--- src/rtl/fifo_sync_r.sv ---
// Single-clock FIFO with resettable register storage, registered read data and request strobes.
// Define FIFO_SYNC_ALMOST_EN to add the almost_full/almost_empty outputs and their level parameters.
module fifo_sync_r #(
  parameter int WIDTH = 32,
  parameter int DEPTH = 8,
`ifdef FIFO_SYNC_ALMOST_EN
  parameter int AF_LEVEL = DEPTH - 1,
  parameter int AE_LEVEL = 1,
`endif
  localparam int AW = $clog2(DEPTH)
) (
  input  logic             clk,
  input  logic             reset_n,
  input  logic             wr_en,
  input  logic             rd_en,
  input  logic [WIDTH-1:0] d_in,
  output logic [WIDTH-1:0] d_out,
  output logic             full,
  output logic             empty,
  output logic             wr_ack,
  output logic             wr_err,
  output logic             rd_ack,
  output logic             rd_err,
`ifdef FIFO_SYNC_ALMOST_EN
  output logic             almost_full,
  output logic             almost_empty,
`endif
  output logic [AW:0]      data_count
);

  localparam logic [AW:0] C_DEPTH = (AW + 1)'(DEPTH);

  logic [WIDTH-1:0] r_mem [DEPTH];
  logic [AW-1:0]    r_wr_ptr;
  logic [AW-1:0]    r_rd_ptr;
  logic [AW:0]      r_count;
  logic [WIDTH-1:0] r_dout;
  logic             r_wr_ack;
  logic             r_wr_err;
  logic             r_rd_ack;
  logic             r_rd_err;

  logic             w_full;
  logic             w_empty;
  logic             w_wr_acc;
  logic             w_rd_acc;

  assign w_full  = (r_count == C_DEPTH);
  assign w_empty = (r_count == '0);

  // A write into a full FIFO is still taken when a read frees the oldest slot on the same edge.
  assign w_wr_acc = wr_en & (~w_full | rd_en);
  assign w_rd_acc = rd_en & ~w_empty;

  always_ff @(posedge clk or negedge reset_n) begin
    if (!reset_n) begin
      r_wr_ptr <= '0;
      r_rd_ptr <= '0;
      r_count  <= '0;
      r_dout   <= '0;
      r_wr_ack <= 1'b0;
      r_wr_err <= 1'b0;
      r_rd_ack <= 1'b0;
      r_rd_err <= 1'b0;
    end else begin
      r_wr_ack <= w_wr_acc;
      r_wr_err <= wr_en & ~w_wr_acc;
      r_rd_ack <= w_rd_acc;
      r_rd_err <= rd_en & ~w_rd_acc;
      if (w_wr_acc) begin
        r_wr_ptr <= r_wr_ptr + AW'(1);
      end
      if (w_rd_acc) begin
        r_dout   <= r_mem[r_rd_ptr];
        r_rd_ptr <= r_rd_ptr + AW'(1);
      end
      case ({w_wr_acc, w_rd_acc})
        2'b10:   r_count <= r_count + (AW + 1)'(1);
        2'b01:   r_count <= r_count - (AW + 1)'(1);
        default: r_count <= r_count;
      endcase
    end
  end

  // Storage words clear on reset; a full-FIFO read returns the old word before it is overwritten.
  always_ff @(posedge clk or negedge reset_n) begin
    if (!reset_n) begin
      for (int i = 0; i < DEPTH; i++) begin
        r_mem[i] <= '0;
      end
    end else if (w_wr_acc) begin
      r_mem[r_wr_ptr] <= d_in;
    end
  end

  assign d_out      = r_dout;
  assign full       = w_full;
  assign empty      = w_empty;
  assign wr_ack     = r_wr_ack;
  assign wr_err     = r_wr_err;
  assign rd_ack     = r_rd_ack;
  assign rd_err     = r_rd_err;
  assign data_count = r_count;

`ifdef FIFO_SYNC_ALMOST_EN
  localparam logic [AW:0] C_AF = (AW + 1)'(AF_LEVEL);
  localparam logic [AW:0] C_AE = (AW + 1)'(AE_LEVEL);

  assign almost_full  = (r_count >= C_AF);
  assign almost_empty = (r_count <= C_AE);
`endif

endmodule

--- config.mk ---
export PLATFORM = ihp-sg13g2
export DESIGN_NAME = fifo_sync_r
export DESIGN_NICKNAME = d
export VERILOG_FILES = /design/src/rtl/fifo_sync_r.sv
export SDC_FILE = /design/constraint.sdc
export NUM_CORES = 1
export LEC_CHECK = 0
export BUFFER_PORTS_ARGS = -buffer_cell sg13g2_buf_4
export CAP_MARGIN = 20
export CORE_MARGIN = 25
export CORE_UTILIZATION = 40
export DETAILED_ROUTE_END_ITERATION = 6
export PLACE_DENSITY = 0.59
export RECOVER_POWER = 25
export SLEW_MARGIN = 25
export SYNTH_ARGS = -nofsm -noshare
export SYNTH_HDL_FRONTEND = slang
export SYNTH_SLANG_ARGS = --single-unit
--- constraint.sdc ---
create_clock -name clk -period 1.9 [get_ports clk]
set_input_delay 0.38 -clock clk [delete_from_list [all_inputs] [get_ports clk]]
set_output_delay 0.38 -clock clk [all_outputs]
set_load 0.02 [all_outputs]
==> flow_summary.yaml, run 1 <==
outcome:
  status: "completed"
clock_tree:
  cts_buffers: 47
  clock-sinks: 302
  cts_hold_buf: 0
  cts_tree: "done"
  cts_buffer_depth: 3
  post_cts_resized: 0
  root_buffer: "buf_8"
  htreeDepth: 3
  post_cts.repair.setup_buffers: 0
  clk_latency_ns: 0.31
  clkTransAtPathRegs_ns: 0.03
floorplan:
  die_h_um: 302.2
  die-area_um2: 91340
  rows: 66
  ios: 78
  start_util_pct: 40.55
  tapCellCount: 0
  die_w_um: 302.2
  core_area_um2: 62750
critical_path:
  cp_top_family: "simple AND/OR/NAND/NOR gates"
  crit_top_cell: "nor4_2"
  cp_max_fo: 8
  cp_cell_sequence: "nand2b_2 -> nor4_2 -> buf_1 -> nor4_2 -> buf_4 -> mux2_2"
  arrival_ns: 1.79
  path_class: "flop to flop"
  r2r_end: "r_mem[0]$_DFFE_PN0P_"
  rrSetupSlack_ns: 0.29
  critical_path_buf_inv_count: 2
  r2r_start: "data_count[1]$_DFFE_PN0P_"
  cp-start-kind: "flop"
  cp-end-kind: "flop"
  crit_slowest_cell: "nor4_2"
  critPathRequiredTime_ns: 2.09
  reg2reg_depth: 6
  slowest_delay_ns: 0.43
synth:
  syn_area_per_cell_um2: 23.43
  ys_warn_count: 1
  synth-seq-cells: 302
  yosys.area_share.simple_pct: 7.152
  synth_cell_type_count: 32
  synthesis.area_um2: 25450
  synth.area.mux_share_pct: 23.13
  postSynthCellCount: 1086
  synth_comb_area_leader: "multiplexers"
  synth_fp_nets: 1122
  synth-compound-area-share_pct: 6.067
  ys_seq_area_share_pct: 58.14
  synth_xor_area_share_pct: 0.3993
finish:
  diodes: 0
  syn2layout_area_growth_pct: 13.01
  seq_area_um2: 14790
  multi_input_area_um2: 9351
  drive_above_1_share_pct: 12.14
  final_core_util_pct: 45.83
  num-nets-final: 1320
  layout_common_cells: "302 x dfrbpq_1, 255 x mux2_1, 165 x buf_1, 162 x o21ai_1, 133 x nand2b_1"
  n_fill_cell: 3470
  final_cells: 1285
  final_common_cell: "dfrbpq_1"
  final_area_um2: 28760
power:
  power.internal_mw: 20.51
  seq_power_share_pct: 52.9
  combPwrFrac_pct: 27.3
  ir_drop_mv: 23.69
  report.power.total_mw: 26.56
  switching_share_pct: 22.77
  power_switching_mw: 6.046
  clkPwrFrac_pct: 19.8
  powerDensity_nw_per_um2: 923.4
  leakage_nw: 2351
hold_path:
  holdPathStages: 2
  hold_class: "flop to flop"
  worstHoldStart: "d_out[25]$_DFFE_PN0P_"
  holdPathEnd: "d_out[25]$_DFFE_PN0P_"
detailed_routing:
  wl_per_cell_um: 36.12
  routed_via_density: 6.627
  drt-total-wl_um: 46410
  vias: 8516
  firstDrtPassIters: 4
  drt_drc_violations_left: 0
  drt_iter0_drc: 387
  drtAntennaViolNets: 0
global_routing:
  grt_max_degree: 9
  track_usage_pct: 6.676
  grt-ovfl-total: 0
  grt_pass1_vias: 9463
  grt_pass1_wl_um: 69930
  grt_antenna_before_repair: 0
timing:
  rsz0062_at_grt: "false"
  fin_crit_ns: 1.606
  drv_fanout: 0
  tightest_slew_ns: 0.4981
  hold_slack_ns: 0.2826
  fin_ws_ns: 0.2945
  fmax_mhz: 622.8
  final_hold_viol_count: 0
  slew_headroom_pct: 80.13
  clock_skew_ns: 0.008983
  setup_viol: 0
  tns_ns: 0
  drv_slew: 0
  min_period_over_period_pct: 84.50
job:
  maxCapViolations: 0
place:
  numPlacedInstances: 1235
  io_buffers: 77
  gp_congestion: 0.4698
  postPlaceCellArea_um2: 26790
  place_hpwl_um: 33770
  placement.setup.worst_slack_ns: 0.2111
-- layout make-up --
cell class	count	area share (%)
multi-input cells	665	32.52
inverters	5	0.09464
clock inverters	1	0.02524
flip-flops and latches	302	51.44
clock buffers	49	7.047
repair buffers	263	8.871
-- cell families (layout without fill, tap and decap cells) --
family | count (synthesis) | count (layout)
compound gates | 169 | 169
xor+xnor | 7 | 7
buf+inv | 119 | 318
flops | 302 | 302
mux | 289 | 289
simple gates | 200 | 200
-- registers in the layout (all words and copies together), names as in the netlist --
register,cells
r_mem,256
d_out,32
data_count,4
r_rd_ptr,3
r_wr_ptr,3
rd_ack,1
rd_err,1
wr_ack,1
wr_err,1
-- worst max-delay path by stage --
stage	cells past startpoint	startpoint	end	slack (ns)
4_1_cts	6	data_count[1]$_DFFE_PN0P_	r_mem[0]$_DFFE_PN0P_	0.27
3_3_place_gp	5	rd_en	r_mem[185]$_DFFE_PN0P_	0.26
5_1_grt	6	data_count[1]$_DFFE_PN0P_	r_mem[24]$_DFFE_PN0P_	0.15
2_1_floorplan	7	data_count[2]$_DFFE_PN0P_	data_count[0]$_DFFE_PN0P_	0.52
6_report	6	data_count[1]$_DFFE_PN0P_	r_mem[0]$_DFFE_PN0P_	0.29
3_5_place_dp	6	rd_en	r_mem[31]$_DFFE_PN0P_	0.21
-- per-layer routing --
metal / track usage [%] / share of wire [%] / routed length [um] / vias up
Metal2: 15.89 / 52 / 24100 / 3982
Metal3: 11.25 / 47 / 21890 / 58
Metal1: - / - / - / 4476
Metal4: 0 / 0.92 / 425 / 0
Metal5: 0 / 0 / 0 / -
-- power groups by stage --
stage | Combinational, mW | Clock, mW | Sequential (mW)
after floorplan | 5.49 | 0 | 13.9
after global placement | 7.23 | 0 | 14.1
after detailed placement | 7.33 | 0 | 14.1
after CTS | 7.35 | 5.30 | 14.1
after global routing | 7.96 | 5.54 | 14.3
final | 7.25 | 5.26 | 14.0
-- synth_stat cells (all sizes together) --
cell	number	share of area (%)
nand2b	134	4.8
nor4	3	0.21
mux2	257	18
or3	1	0.050
nor2b	1	0.036
dfrbpq	302	58
and3	1	0.050
nand3	6	0.21
xnor2	7	0.40
o21ai	162	5.8
inv	5	0.11
nor3	8	0.34
mux4	32	4.8
nor2	4	0.11
buf	114	5.0
a21oi	3	0.11
nand2	35	1.0
a22oi	3	0.13
nand4	2	0.086
or4	2	0.12
and2	2	0.071
a221oi	1	0.057
and4	1	0.057
-- worst register-to-register path, stage delays in order, from the launching register on --
cell and delay, ns:
dfrbpq_1 0.25, nand2b_2 0.14, nor4_2 0.06, buf_1 0.12
nor4_2 0.43, buf_4 0.28, mux2_2 0.20
Power figures use the tool's default switching activity.
==> inputs of run 2 (changes only) <==
--- a/config.mk
+++ b/config.mk
@@ -10,7 +10,7 @@
 export CORE_MARGIN = 25
 export CORE_UTILIZATION = 40
 export DETAILED_ROUTE_END_ITERATION = 6
-export PLACE_DENSITY = 0.59
+export PLACE_DENSITY = 0.61
 export RECOVER_POWER = 25
 export SLEW_MARGIN = 25
 export SYNTH_ARGS = -nofsm -noshare
==> constraint.sdc (replaced) <==
create_clock -name clk -period 1.4 [get_ports clk]
set_input_delay 0.28 -clock clk [delete_from_list [all_inputs] [get_ports clk]]
set_output_delay 0.28 -clock clk [all_outputs]
set_load 0.02 [all_outputs]
==> flow_summary.yaml, run 2 (synthesis gave the netlist of run 1 again) <==
critical_path:
  cp_max_fo: 6
  cp_cell_sequence: "nand2b_2 -> nor4_2 -> buf_2 -> or4_1 -> buf_8 -> buf_8 -> mux2_1"
  r2r_end: "r_mem[129]$_DFFE_PN0P_"
  crit_slowest_cell: "nor4_2"
  cp-start-kind: "flop"
  cp-end-kind: "flop"
  reg2reg_depth: 7
  r2r_start: "data_count[1]$_DFFE_PN0P_"
  critPathRequiredTime_ns: 1.59
  path_class: "flop to flop"
  crit_top_cell: "buf_8"
  rrSetupSlack_ns: 0.08
  arrival_ns: 1.50
  cp_top_family: "simple AND/OR/NAND/NOR gates"
  critical_path_buf_inv_count: 3
  slowest_delay_ns: 0.26
place:
  postPlaceCellArea_um2: 27540
  gp_congestion: 0.4731
  io_buffers: 77
  numPlacedInstances: 1255
  place_hpwl_um: 33670
timing:
  drv_slew: 0
  fin_crit_ns: 1.318
  final_hold_viol_count: 0
  rsz0062_at_grt: "true"
  slew_headroom_pct: 86.82
  clock_skew_ns: 0.009513
  setup_viol: 0
  tightest_slew_ns: 0.3306
  fmax_mhz: 758.7
  min_period_over_period_pct: 94.15
  drv_fanout: 0
  tns_ns: 0
global_routing:
  track_usage_pct: 6.631
  grt_max_degree: 9
  grt_antenna_before_repair: 0
  grt_pass1_wl_um: 69830
  grt-ovfl-total: 0
  grt_pass1_vias: 9470
finish:
  final_common_cell: "dfrbpq_1"
  diodes: 0
  syn2layout_area_growth_pct: 16.93
  layout_common_cells: "302 x dfrbpq_1, 255 x mux2_1, 162 x o21ai_1, 135 x buf_1, 132 x nand2b_1"
  largest_register_ffs: 256
  num-nets-final: 1355
  final_area_um2: 29760
  drive_above_1_share_pct: 16.97
  final_cells: 1320
  top_register: "r_mem"
job:
  maxCapViolations: 0
detailed_routing:
  drt_drc_violations_left: 0
  firstDrtPassIters: 4
  drt-total-wl_um: 45730
  vias: 8578
  drt_iter0_drc: 307
  wl_per_cell_um: 34.65
  routed_via_density: 6.498
  drtAntennaViolNets: 0
clock_tree:
  htreeDepth: 3
  clk_latency_ns: 0.31
  cts_tree: "done"
  clkTransAtPathRegs_ns: 0.03
  cts_buffers: 47
  root_buffer: "buf_8"
  clock-sinks: 302
  cts_buffer_depth: 3
hold_path:
  holdPathStages: 2
  hold_class: "input pin to flop"
  worstHoldStart: "d_in[13]"
  holdPathEnd: "r_mem[173]$_DFFE_PN0P_"
power:
  leakage_nw: 2315
  report.power.total_mw: 36.60
  powerDensity_nw_per_um2: 1230
  ir_drop_mv: 21.10
floorplan:
  rows: 66
  tapCellCount: 0
  die_w_um: 302.2
  die-area_um2: 91340
  core_area_um2: 62750
  start_util_pct: 40.55
  die_h_um: 302.2
  ios: 78
outcome:
  status: "completed"
[run 2: what timing repair did]
action / CTS / global route
hold buffers: 0 / 0
setup buffers: 7 / 8
pin swaps: 2 / 4
setup endpoints to repair: 27 / 69
gates resized for setup: 4 / 10
[run 2: worst register-to-register path, stage by stage, from the launching register on]
cell and delay (ns):
dfrbpq_1 0.17, nand2b_2 0.12, nor4_2 0.26, buf_2 0.16, or4_1 0.13, buf_8 0.11
buf_8 0.09, mux2_1 0.16
[run 2: final cells by class]
type                            instances  area, um2
Clock inverter                          1      7.258
Inverter                                5      27.22
Sequential cell                       302      14790
Clock buffer                           49       2027
Timing Repair Buffer                  298       3525
Fill cell                            3407      32990
Multi-Input combinational cell        665       9375
[run 2: layer usage]
layer,share of wire [%],routed length (um),global-route usage (%)
Metal2,52,23880,15.43
Metal3,47,21420,11.38
Metal4,0.95,435,0.1039
Metal5,0,0,0
[run 2: where the power goes]
group / internal, mW / total [mW] / switching [mW]
sequential: 17.5 / 19.0 / 1.45
clock: 4.61 / 7.11 / 2.49
combinational: 6.20 / 10.5 / 4.31
[run 2: metrics by stage]
stage	worst slack [ns]	utilization [%]	hold WS (ns)
CTS	-0.01618	47.29	0.1631
global route	-0.02308	47.42	0.1489
detailed placement	-0.1612	43.89	0.2788
floorplan	0.01772	-	0.2967
finish	0.08193	47.42	0.1916
global placement	-0.1204	43.89	0.2733
[run 2: how the worst max path moves through the flow]
stage                                         start                        end  cells after the start
final                     data_count[1]$_DFFE_PN0P_     r_mem[129]$_DFFE_PN0P_                      7
after global routing      data_count[1]$_DFFE_PN0P_     r_mem[129]$_DFFE_PN0P_                      7
after CTS                 data_count[0]$_DFFE_PN0P_                       full                      4
after detailed placement                      rd_en  data_count[0]$_DFFE_PN0P_                      6
after global placement                        rd_en  data_count[0]$_DFFE_PN0P_                      6
after floorplan           data_count[2]$_DFFE_PN0P_  data_count[0]$_DFFE_PN0P_                      7
==> inputs of run 3 (changes only) <==
--- a/config.mk
+++ b/config.mk
@@ -10,7 +10,7 @@
 export CORE_MARGIN = 25
 export CORE_UTILIZATION = 40
 export DETAILED_ROUTE_END_ITERATION = 6
-export PLACE_DENSITY = 0.61
+export PLACE_DENSITY = 0.59
 export RECOVER_POWER = 25
 export SLEW_MARGIN = 25
 export SYNTH_ARGS = -nofsm -noshare
==> constraint.sdc (replaced) <==
create_clock -name clk -period 1.3 [get_ports clk]
set_input_delay 0.26 -clock clk [delete_from_list [all_inputs] [get_ports clk]]
set_output_delay 0.26 -clock clk [all_outputs]
set_load 0.02 [all_outputs]
==> flow_summary.yaml, run 3 (synthesis gave the netlist of run 1 again) <==
job:
  maxCapViolations: 0
detailed_routing:
  drt_drc_violations_left: 0
  wl_metal2_um: 23870
  wl_per_cell_um: 35.17
  routed_via_density: 6.546
  drtAntennaViolNets: 0
  drt-total-wl_um: 45940
  wl_metal4_um: 414
  wl_metal3_um: 21650
  drt_iter0_drc: 372
  vias: 8549
  firstDrtPassIters: 4
clock_tree:
  cts_hold_buf: 0
  clkTransAtPathRegs_ns: 0.03
  cts_tree: "done"
  clk_latency_ns: 0.31
  clock-sinks: 302
  htreeDepth: 3
  cts_buffer_depth: 3
  root_buffer: "buf_8"
  cts_buffers: 47
global_routing:
  grt_pass1_vias: 9379
  grt_max_degree: 9
  grt_pass1_wl_um: 69230
  grt_antenna_before_repair: 0
  track_usage_pct: 6.598
  grt-ovfl-total: 0
power:
  powerDensity_nw_per_um2: 1328
  report.power.total_mw: 39.39
  leakage_nw: 2327
  ir_drop_mv: 32.90
timing:
  clock_skew_ns: 0.004434
  final_hold_viol_count: 0
  slew_headroom_pct: 87.80
  drv_slew: 0
  tightest_slew_ns: 0.3059
  rsz0062_at_grt: "true"
  drv_fanout: 0
  min_period_over_period_pct: 97.32
  setup_viol: 0
  fin_crit_ns: 1.265
  fmax_mhz: 790.5
  tns_ns: 0
finish:
  n_fill_cell: 3379
  drive_above_1_share_pct: 17.23
  num-nets-final: 1341
  layout_common_cells: "297 x dfrbpq_1, 255 x mux2_1, 162 x o21ai_1, 133 x nand2b_1, 124 x buf_1"
  diodes: 0
  syn2layout_area_growth_pct: 16.56
  final_area_um2: 29660
  final_common_cell: "dfrbpq_1"
  largest_register_ffs: 256
  top_register: "r_mem"
  final_cells: 1306
critical_path:
  slowest_delay_ns: 0.29
  cp_top_family: "simple AND/OR/NAND/NOR gates"
  path_class: "flop to flop"
  cp_max_fo: 5
  crit_slowest_cell: "or4_2"
  cp_cell_sequence: "nand2b_2 -> or4_2 -> nand4_1 -> buf_1 -> mux2_1"
  critPathRequiredTime_ns: 1.49
  critical_path_buf_inv_count: 1
  cp-end-kind: "flop"
  cp-start-kind: "flop"
  arrival_ns: 1.45
place:
  numPlacedInstances: 1249
  io_buffers: 77
  place_hpwl_um: 33040
  postPlaceCellArea_um2: 27680
  gp_congestion: 0.4676
floorplan:
  core_area_um2: 62750
  die-area_um2: 91340
  start_util_pct: 40.55
  die_h_um: 302.2
  ios: 78
  die_w_um: 302.2
  rows: 66
  tapCellCount: 0
outcome:
  status: "completed"
hold_path:
  hold_class: "input pin to flop"
run 3: repair_timing:
item | CTS | global route
setup buffers | 0 | 7
hold endpoints to repair | 0 | 0
setup endpoints to repair | 4 | 33
resized for setup | 5 | 7
pin swaps | 1 | 4
run 3: path summary, 6_finish.rpt:
path,from,cells past startpoint,slack (ns),end
worst max-delay path,data_count[1]$_DFFE_PN0P_,5,0.03,r_mem[232]$_DFFE_PN0P_
worst min-delay path,d_in[20],2,0.17,r_mem[20]$_DFFE_PN0P_
worst max register to register,data_count[1]$_DFFE_PN0P_,5,0.03,r_mem[232]$_DFFE_PN0P_
worst min register to register,d_out[30]$_DFFE_PN0P_,2,0.28,d_out[30]$_DFFE_PN0P_
max in group asynchronous,reset_n,4,0.14,d_out[17]$_DFFE_PN0P_
min in group asynchronous,reset_n,1,0.34,r_mem[30]$_DFFE_PN0P_
run 3: worst register-to-register path, stage by stage, from the launching register on:
cell and delay, ns:
dfrbpq_2 0.19, nand2b_2 0.13, or4_2 0.29, nand4_1 0.15, buf_1 0.20, mux2_1 0.20
run 3: final cells by class:
| type | count | area [um2] | share of cell area [%] |
|---|---|---|---|
| clock buffers | 49 | 2027 | 6.833 |
| clock inverters | 1 | 7.258 | 0.02447 |
| inverters | 5 | 27.22 | 0.09176 |
| multi-input cells | 665 | 9370 | 31.59 |
| flip-flops and latches | 302 | 14800 | 49.91 |
| repair buffers | 284 | 3426 | 11.55 |
run 3: metal layers:
layer | GRT usage [%] | up-vias | share of wire, %
Metal4 | 0 | 0 | 0.90
Metal1 | - | 4519 | -
Metal3 | 11.26 | 46 | 47
Metal2 | 15.53 | 3984 | 52
Metal5 | 0 | - | 0
run 3: power breakdown:
part,switching [mW],total (mW),internal [mW]
Clock,2.68,7.65,4.97
Combinational,4.58,11.3,6.67
Sequential,1.59,20.5,18.9
run 3: through the flow:
| step | hold WS, ns | utilization [%] | worst slack (ns) |
|---|---|---|---|
| floorplan | 0.2967 | - | -0.01651 |
| global placement | 0.2739 | 44.10 | 0.003661 |
| detailed placement | 0.2783 | 44.11 | 0.006322 |
| CTS | 0.1425 | 47.37 | 0.01466 |
| global route | 0.1342 | 47.27 | -0.03522 |
| finish | 0.1733 | 47.27 | 0.03490 |
